==> src/rtl/bram_sync_tdp.sv <==
// bram_sync_tdp: single-clock true dual-port block RAM with per-byte write
// enables, a selectable write mode, 1- or 2-cycle read latency and a per-port
// read-valid strobe.
// Optional feature macro: BRAM_TDP_COLLISION_DETECT_EN adds the collision
// pulse and the saturating collision_count outputs.
module bram_sync_tdp #(
    parameter int unsigned RAM_DATA_WIDTH = 32,
    parameter int unsigned RAM_ADDR_WIDTH = 4,
    parameter int unsigned RD_LATENCY     = 1,
    parameter string       WRITE_MODE     = "READ_FIRST"
) (
    input  logic                        clk,
    input  logic                        rst,
    input  logic                        a_en,
    input  logic                        a_wr,
    input  logic [RAM_DATA_WIDTH/8-1:0] a_be,
    input  logic [RAM_ADDR_WIDTH-1:0]   a_addr,
    input  logic [RAM_DATA_WIDTH-1:0]   a_din,
    output logic [RAM_DATA_WIDTH-1:0]   a_dout,
    output logic                        a_valid,
    input  logic                        b_en,
    input  logic                        b_wr,
    input  logic [RAM_DATA_WIDTH/8-1:0] b_be,
    input  logic [RAM_ADDR_WIDTH-1:0]   b_addr,
    input  logic [RAM_DATA_WIDTH-1:0]   b_din,
    output logic [RAM_DATA_WIDTH-1:0]   b_dout,
    output logic                        b_valid
`ifdef BRAM_TDP_COLLISION_DETECT_EN
    ,
    output logic                        collision,
    output logic [15:0]                 collision_count
`endif
);

    localparam int unsigned NB    = RAM_DATA_WIDTH / 8;
    localparam int unsigned DEPTH = 1 << RAM_ADDR_WIDTH;

    typedef enum logic [1:0] {
        WM_READ_FIRST,
        WM_WRITE_FIRST,
        WM_NO_CHANGE,
        WM_ILLEGAL
    } wmode_e;

    localparam wmode_e WMODE = (WRITE_MODE == "READ_FIRST")  ? WM_READ_FIRST  :
                               (WRITE_MODE == "WRITE_FIRST") ? WM_WRITE_FIRST :
                               (WRITE_MODE == "NO_CHANGE")   ? WM_NO_CHANGE   :
                                                               WM_ILLEGAL;

    // Elaboration-time parameter legality checks
    if (RD_LATENCY != 1 && RD_LATENCY != 2) begin : g_bad_latency
        $error("bram_sync_tdp: RD_LATENCY must be 1 or 2");
    end
    if (WMODE == WM_ILLEGAL) begin : g_bad_mode
        $error("bram_sync_tdp: unknown WRITE_MODE");
    end
    if ((RAM_DATA_WIDTH % 8) != 0 || RAM_DATA_WIDTH == 0) begin : g_bad_width
        $error("bram_sync_tdp: RAM_DATA_WIDTH must be a non-zero multiple of 8");
    end

    logic [RAM_DATA_WIDTH-1:0] r_mem [0:DEPTH-1];

    logic [RAM_DATA_WIDTH-1:0] w_a_old, w_a_merge, w_a_rdata;
    logic [RAM_DATA_WIDTH-1:0] w_b_old, w_b_merge, w_b_rdata;
    logic                      w_a_wacc, w_b_wacc;
    logic                      w_a_upd, w_b_upd;

    logic [RAM_DATA_WIDTH-1:0] r_a_p1_data, r_b_p1_data;
    logic                      r_a_p1_vld, r_b_p1_vld;

    // Pre-write words, own-port merged words and dout update decision
    always_comb begin
        w_a_old   = r_mem[a_addr];
        w_b_old   = r_mem[b_addr];
        w_a_merge = w_a_old;
        w_b_merge = w_b_old;
        for (int unsigned i = 0; i < NB; i++) begin
            if (a_be[i]) w_a_merge[8*i +: 8] = a_din[8*i +: 8];
            if (b_be[i]) w_b_merge[8*i +: 8] = b_din[8*i +: 8];
        end
        w_a_wacc  = a_en & a_wr & (|a_be);
        w_b_wacc  = b_en & b_wr & (|b_be);
        w_a_upd   = a_en & ~(w_a_wacc & (WMODE == WM_NO_CHANGE));
        w_b_upd   = b_en & ~(w_b_wacc & (WMODE == WM_NO_CHANGE));
        w_a_rdata = (w_a_wacc && WMODE == WM_WRITE_FIRST) ? w_a_merge : w_a_old;
        w_b_rdata = (w_b_wacc && WMODE == WM_WRITE_FIRST) ? w_b_merge : w_b_old;
    end

    // Byte-wise memory write; port A is written last so it wins shared bytes
    always_ff @(posedge clk) begin
        if (!rst) begin
            for (int unsigned i = 0; i < NB; i++) begin
                if (w_b_wacc && b_be[i]) r_mem[b_addr][8*i +: 8] <= b_din[8*i +: 8];
                if (w_a_wacc && a_be[i]) r_mem[a_addr][8*i +: 8] <= a_din[8*i +: 8];
            end
        end
    end

    // First read stage: captures read data and valid, holds data when idle
    always_ff @(posedge clk) begin
        if (rst) begin
            r_a_p1_vld  <= 1'b0;
            r_b_p1_vld  <= 1'b0;
            r_a_p1_data <= '0;
            r_b_p1_data <= '0;
        end else begin
            r_a_p1_vld <= w_a_upd;
            r_b_p1_vld <= w_b_upd;
            if (w_a_upd) r_a_p1_data <= w_a_rdata;
            if (w_b_upd) r_b_p1_data <= w_b_rdata;
        end
    end

    if (RD_LATENCY == 2) begin : g_lat2
        logic [RAM_DATA_WIDTH-1:0] r_a_p2_data, r_b_p2_data;
        logic                      r_a_p2_vld, r_b_p2_vld;

        // Output register stage; only valid slots overwrite the held word
        always_ff @(posedge clk) begin
            if (rst) begin
                r_a_p2_vld  <= 1'b0;
                r_b_p2_vld  <= 1'b0;
                r_a_p2_data <= '0;
                r_b_p2_data <= '0;
            end else begin
                r_a_p2_vld <= r_a_p1_vld;
                r_b_p2_vld <= r_b_p1_vld;
                if (r_a_p1_vld) r_a_p2_data <= r_a_p1_data;
                if (r_b_p1_vld) r_b_p2_data <= r_b_p1_data;
            end
        end

        assign a_dout  = r_a_p2_data;
        assign a_valid = r_a_p2_vld;
        assign b_dout  = r_b_p2_data;
        assign b_valid = r_b_p2_vld;
    end else begin : g_lat1
        assign a_dout  = r_a_p1_data;
        assign a_valid = r_a_p1_vld;
        assign b_dout  = r_b_p1_data;
        assign b_valid = r_b_p1_vld;
    end

`ifdef BRAM_TDP_COLLISION_DETECT_EN
    logic        w_coll;
    logic        r_collision;
    logic [15:0] r_coll_cnt;

    assign w_coll = a_en & b_en & (a_addr == b_addr) & (a_wr | b_wr);

    // Registered collision pulse and saturating event counter
    always_ff @(posedge clk) begin
        if (rst) begin
            r_collision <= 1'b0;
            r_coll_cnt  <= '0;
        end else begin
            r_collision <= w_coll;
            if (w_coll && r_coll_cnt != 16'hFFFF) r_coll_cnt <= r_coll_cnt + 16'd1;
        end
    end

    assign collision       = r_collision;
    assign collision_count = r_coll_cnt;
`endif

endmodule

==> config.mk <==
export PLATFORM = asap7
export DESIGN_NAME = bram_sync_tdp
export DESIGN_NICKNAME = d
export VERILOG_FILES = /design/src/rtl/bram_sync_tdp.sv
export SDC_FILE = /design/constraint.sdc
export NUM_CORES = 1
export LEC_CHECK = 0
export ABC_AREA = 0
export ABC_CLOCK_PERIOD_IN_PS = 390
export BUFFER_PORTS_ARGS = -buffer_cell BUFx4_ASAP7_75t_R
export CAP_MARGIN = 25
export CORE_MARGIN = 3
export CORE_UTILIZATION = 56
export CORNER = WC
export CTS_CLUSTER_SIZE = 30
export DETAILED_ROUTE_END_ITERATION = 8
export PLACE_DENSITY = 0.78
export SYNTH_ARGS = -nofsm -noshare
export SYNTH_HDL_FRONTEND = slang
export SYNTH_SLANG_ARGS = --single-unit
export TNS_END_PERCENT = 50
==> constraint.sdc <==
# times in ps, capacitances in fF
create_clock -name clk -period 390 [get_ports clk]
set_input_delay 58.5 -clock clk [delete_from_list [all_inputs] [get_ports clk]]
set_output_delay 58.5 -clock clk [all_outputs]
set_load 5 [all_outputs]
==> flow_metrics.py, run 1 <==
metrics = {
    "place": {
        "gp_congestion": 0.656,
        "placed_cells": 5081,
        "place_ws_ps": -70.1,
        "dp_hpwl_um": 13100,
        "port_buffers": 151,
    },
    "synth": {
        "synth-seq-cells": 578,
        "yosysWarningCount": 1,
        "syn_area_per_cell_um2": 0.122,
        "synth_cells": 4707,
        "synthTopCellsByArea": "DFFHQNx1 29%, OA21x2 12%, AO221x1 12%",
        "synth_fp_nets": 4793,
        "synth.top_cell.area_share": 0.293,
        "synth_area_um2": 576,
        "synth_seq_area_share": 0.293,
        "synthDistinctLibCells": 29,
        "synth_top_area_cell": "DFFHQNx1",
    },
    "detailed_routing": {
        "ant_nets": 0,
        "dr_total_vias": 50000,
        "dr_wl_m3_um": 8380,
        "top_layer_used": "M7",
        "wl_per_cell_um": 3.52,
        "wl_um": 18200,
        "viasPerCell": 9.67,
        "firstDrtPassIters": 9,
        "wl_m4_um": 3750,
        "first_iter_violations": 2393,
        "drc": 0,
        "drt-m2-wl_um": 5290,
    },
    "min_path": {
        "hold_class": "in2reg",
        "hp-start": "b_din[10]",
        "hold_path_depth": 3,
        "hold_end": "r_mem[13][10]",
    },
    "die": {
        "rows": 117,
        "dieWidth_um": 38.1,
        "core_area_mm2": 0.00101,
        "start_util": 0.569,
        "die_y_um": 38.1,
        "dieArea_mm2": 0.00145,
        "io_pins": 152,
    },
    "sta": {
        "final_hold_viol_count": 0,
        "finalCritPeriodShare": 0.952,
        "rsz0062_at_grt": "no",
        "timing.final.crit_period_ps": 371,
        "fmax_mhz": 2690,
        "setup_slack_ps": 18.9,
        "fin_hold_ws_ps": 15.7,
        "setup_viol": 0,
        "skew_ps": 14.0,
        "relSlewSlack": 0.403,
        "tightest_slew_ps": 191,
        "drv_slew": 0,
    },
    "final_layout": {
        "nNetsFinal": 4943,
        "most-common-layout-cells": "704 x OA21x2, 578 x DFFHQNx1, 542 x NAND2x1, 480 x AO221x1, 425 x INVx1",
        "finalNonFillerCells": 5174,
        "fill_cells": 5088,
        "layout_commonest_cell": "OA21x2",
        "final_core_util": 0.615,
        "drive_gt1_frac": 0.399,
        "antenna_cells": 0,
        "area_delta_synth_final_pct": 8.00,
    },
    "global_routing": {
        "grt_pass1_vias": 42200,
        "grt_max_degree": 49,
        "grt_pass1_wl_um": 25700,
        "gr-usage-all-layers": 0.142,
        "overflow": 0,
    },
    "cts": {
        "cts_setup_buffers": 0,
        "clk_pin_slew_ps": 26,
        "htree_levels": 2,
        "cts_resized": 0,
        "clockBufferDepth": 3,
        "insertion_delay_ps": 139,
        "cts_tree": "built",
        "clock_sinks": 578,
        "root_buffer": "BUFx8",
        "cts_buffers": 35,
    },
    "worst_setup_path": {
        "path_max_fanout": 2,
        "reg2reg_depth": 6,
        "end_kind": "output pin",
        "r2r_setup_slack_ps": 21,
        "worstSetupStartpointType": "register",
        "crit_type": "reg2out",
        "critPathRequiredTime_ps": 332,
        "cp-startpoint": "b_dout[30]",
        "r2r-end": "b_dout[28]",
        "r2r_start": "r_mem[7][28]",
        "cp.arrival_ps": 313,
    },
    "pwr": {
        "p_leak_nw": 7630,
        "ir_drop_mv": 6.70,
        "powerDensity_mw_per_mm2": 7460,
    },
    "job": {
        "maxCapViolations": 0,
    },
    "outcome": {
        "status": "complete, no violations",
    },
}
[state kept, by name, indices dropped and copies added (netlist names)]
signal,cells
r_mem,512
a_valid,1
b_dout,32
b_valid,1
a_dout,32
[layout make-up]
type / count / area (µm²) / share of cell area
clock buffer: 55 / 14.4 / 0.0232
clock inverter: 6 / 0.802 / 0.00129
inverter: 432 / 19.1 / 0.0306
multi-input combinational: 3166 / 344 / 0.553
sequential: 578 / 169 / 0.271
tap: 293 / 8.54 / 0.0137
timing repair buffer: 644 / 66.4 / 0.107
[metrics by stage]
| stage | cell area [µm²] | total power [W] | TNS [ps] |
|---|---|---|---|
| 2_1_floorplan | 578 | 0.00328 | -1139 |
| 4_1_cts | 622 | 0.00461 | 0 |
| 6_report | 622 | 0.00464 | 0 |
| 3_5_place_dp | 604 | 0.00352 | -27751 |
| 5_1_grt | 622 | 0.00473 | 0 |
| 3_3_place_gp | 604 | 0.00350 | -26779 |
[where the power goes]
group	switching, W	internal [W]
registers	0.000275	0.00180
logic	0.000602	0.000827
clock network	0.000515	0.000610
[metal layers]
layer	GRT usage	vias up
M1	-	17500
M2	0.317	26100
M3	0.281	5763
M4	0.0575	616
M5	0.0349	32
M6	0	12
M7	0.000918	-
[worst max-delay path, stage by stage (launching register included)]
cell,delay [ps]
DFFHQNx1,74
INVx1,40
BUFx4,60
[cells in the mapped netlist, drive strengths merged]
| library cell | instances |
|---|---|
| AND2 | 59 |
| AND3 | 92 |
| AND4 | 18 |
| AND5 | 4 |
| AO21 | 188 |
| AO221 | 480 |
| AO32 | 32 |
| AO33 | 2 |
| AOI21 | 384 |
| BUF | 531 |
| DFFHQN | 578 |
| INV | 432 |
| NAND2 | 554 |
| NAND3 | 4 |
| NOR2 | 130 |
| OA21 | 704 |
| OA211 | 414 |
| OR2 | 32 |
| OR4 | 1 |
| OR5 | 68 |
[timing repair]
item                                    in CTS  in global routing
hold buffers                                32                  0
hold endpoints to repair                   512                  0
endpoints found under the setup margin       0                  0
[cell families after synthesis]
group           Yosys count  synth area share
compound gates         2204             0.444
buf+inv                 963             0.112
flops                   578             0.293
simple gates            962             0.152
[worst max path at each step]
stage	end	slack, ps	depth (start not counted)
global placement	r_mem[6][15]	-69	8
finish	b_dout[30]	19	2
floorplan	a_dout[26]	-16	9
global route	b_dout[0]	3	2
CTS	a_dout[28]	14	2
detailed placement	r_mem[6][2]	-70	9
Note: power is estimated with default switching activity, not from simulation.
==> run 2: changes to the inputs <==
--- a/config.mk
+++ b/config.mk
@@ -10,11 +10,11 @@
 export BUFFER_PORTS_ARGS = -buffer_cell BUFx4_ASAP7_75t_R
 export CAP_MARGIN = 25
 export CORE_MARGIN = 3
-export CORE_UTILIZATION = 56
+export CORE_UTILIZATION = 57
 export CORNER = WC
 export CTS_CLUSTER_SIZE = 30
 export DETAILED_ROUTE_END_ITERATION = 8
-export PLACE_DENSITY = 0.78
+export PLACE_DENSITY = 0.79
 export SYNTH_ARGS = -nofsm -noshare
 export SYNTH_HDL_FRONTEND = slang
 export SYNTH_SLANG_ARGS = --single-unit
==> constraint.sdc (replaced) <==
# times in ps, capacitances in fF
create_clock -name clk -period 390 [get_ports clk]
set_input_delay 19.5 -clock clk [delete_from_list [all_inputs] [get_ports clk]]
set_output_delay 19.5 -clock clk [all_outputs]
set_load 5 [all_outputs]
==> run 2 against run 1 <==
Net effect:
- wire length is 1.6% higher
- fmax is 1.5% higher
- critical endpoint is now a_dout[23]
- largest power group unchanged
- register-to-register slack better by 4 ps
- critical path type is now reg2reg
==> flow_metrics.py, run 2 (same netlist as run 1, synthesis figures left out) <==
metrics = {
    "worst_setup_path": {
        "cp-startpoint": "r_mem[15][23]",
        "reg2reg_depth": 5,
        "path_max_fanout": 3,
        "end_kind": "register",
        "endpoint": "a_dout[23]",
        "worstSetupStartpointType": "register",
        "critPathRequiredTime_ps": 520,
        "r2r_setup_slack_ps": 24,
        "r2r_start": "r_mem[15][23]",
        "crit_type": "reg2reg",
        "cp.arrival_ps": 495,
        "r2r-end": "a_dout[23]",
    },
    "detailed_routing": {
        "drc": 0,
        "firstDrtPassIters": 5,
        "first_iter_violations": 2385,
        "dr_total_vias": 50400,
        "drt-m2-wl_um": 5230,
        "wl_um": 18500,
        "wl_m4_um": 3890,
        "ant_nets": 0,
        "wl_per_cell_um": 3.57,
        "dr_wl_m3_um": 8570,
        "viasPerCell": 9.71,
    },
    "cts": {
        "clk_pin_slew_ps": 24,
        "clockBufferDepth": 3,
        "cts_setup_buffers": 0,
        "clock_sinks": 578,
        "cts.hold.buffers_added": 129,
        "insertion_delay_ps": 138,
        "root_buffer": "BUFx8",
        "cts_resized": 0,
        "cts_buffers": 36,
        "cts_tree": "built",
        "htree_levels": 2,
    },
    "sta": {
        "relSlewSlack": 0.474,
        "finalCritPeriodShare": 0.937,
        "skew_ps": 12.2,
        "tightest_slew_ps": 168,
        "setup_viol": 0,
        "final_hold_viol_count": 0,
        "rsz0062_at_grt": "no",
        "drv_slew": 0,
        "setup_slack_ps": 24.5,
        "fmax_mhz": 2740,
        "timing.final.crit_period_ps": 366,
    },
    "final_layout": {
        "final_area_um2": 620,
        "largest_reg_flops": 512,
        "layout_commonest_cell": "OA21x2",
        "final_core_util": 0.623,
        "drive_gt1_frac": 0.397,
        "regMostFlops": "r_mem",
        "area_delta_synth_final_pct": 7.66,
        "nNetsFinal": 4959,
        "fill_cells": 5112,
        "most-common-layout-cells": "704 x OA21x2, 578 x DFFHQNx1, 554 x NAND2x1, 480 x AO221x1, 426 x INVx1",
        "antenna_cells": 0,
    },
    "die": {
        "start_util": 0.579,
        "dieWidth_um": 37.8,
        "dieArea_mm2": 0.00143,
        "rows": 116,
        "die_y_um": 37.8,
        "io_pins": 152,
        "core_area_um2": 994,
    },
    "global_routing": {
        "grt_pass1_vias": 43100,
        "grt_pass1_wl_um": 26300,
        "gr-usage-all-layers": 0.146,
        "overflow": 0,
        "grt_max_degree": 47,
    },
    "pwr": {
        "ir_drop_mv": 6.53,
        "powerDensity_mw_per_mm2": 7420,
        "p_leak_nw": 7530,
    },
    "place": {
        "postPlaceCellArea_um2": 596,
        "dp_hpwl_um": 12900,
        "gp_congestion": 0.648,
        "place_ws_ps": -27.9,
        "port_buffers": 151,
    },
    "min_path": {
        "hold_class": "in2reg",
    },
    "job": {
        "maxCapViolations": 0,
    },
    "outcome": {
        "status": "complete, no violations",
    },
}
-- run 2: changes by cell type in the layout (fill, tap and decap cells not counted), moves of 4 or more --
cell     change
AND3x1       +8
NAND2x1     +12
INVx5        -4
AND3x2       -6
BUFx5       -13
NAND2x2     -12
BUFx2       +52
BUFx3       -16
-- run 2: stage by stage --
step | instances | total power [W] | hold WS (ps) | TNS [ps]
CTS | 5187 | 0.00456 | 0.0603 | 0
detailed placement | 4997 | 0.00351 | 99.8 | -5041
finish | 5187 | 0.00460 | 7.03 | 0
floorplan | 4707 | 0.00327 | 36.6 | 0
global route | 5187 | 0.00469 | 0.957 | 0
global placement | 4997 | 0.00349 | 99.9 | -4518
-- run 2: final cells by class --
type / count / area [µm²] / share of cell area
multi-input cells: 3166 / 343 / 0.553
flip-flops and latches: 578 / 169 / 0.272
repair buffers: 659 / 66.7 / 0.108
inverters: 432 / 19.0 / 0.0307
clock buffers: 59 / 13.7 / 0.0220
well taps: 291 / 8.49 / 0.0137
clock inverters: 2 / 0.394 / 0.000635
-- run 2: per-layer routing --
metal | global-route usage | up-vias | part of all wire
M1 | - | 17500 | -
M2 | 0.320 | 26200 | 0.28
M3 | 0.293 | 5907 | 0.46
M4 | 0.0642 | 664 | 0.21
M5 | 0.0326 | 44 | 0.040
M6 | 0.00284 | 4 | 0.0042
M7 | 0.000812 | - | 0.00059
-- run 2: worst min path at each step --
stage                    from           end  slack [ps]  depth (start not counted)
floorplan           a_din[31]  r_mem[0][31]          37                          1
global placement     a_din[0]   r_mem[0][0]         100                          2
detailed placement   a_din[0]   r_mem[0][0]         100                          2
CTS                  b_din[0]   r_mem[3][0]        0.06                          4
global route         b_din[0]   r_mem[2][0]           1                          4
finish               b_din[0]   r_mem[3][0]           7                          4
-- run 2: critical path: stages (launching register included) --
cell and delay (ps):
DFFHQNx1 98, NAND2x1 20, OA211x2 58, AO21x1 42, OR5x1 79, OA211x2 61
-- run 2: where the power goes --
group	internal [W]	switching [W]
logic	0.000832	0.000605
registers	0.00180	0.000278
clock network	0.000561	0.000507
total	0.00320	0.00139
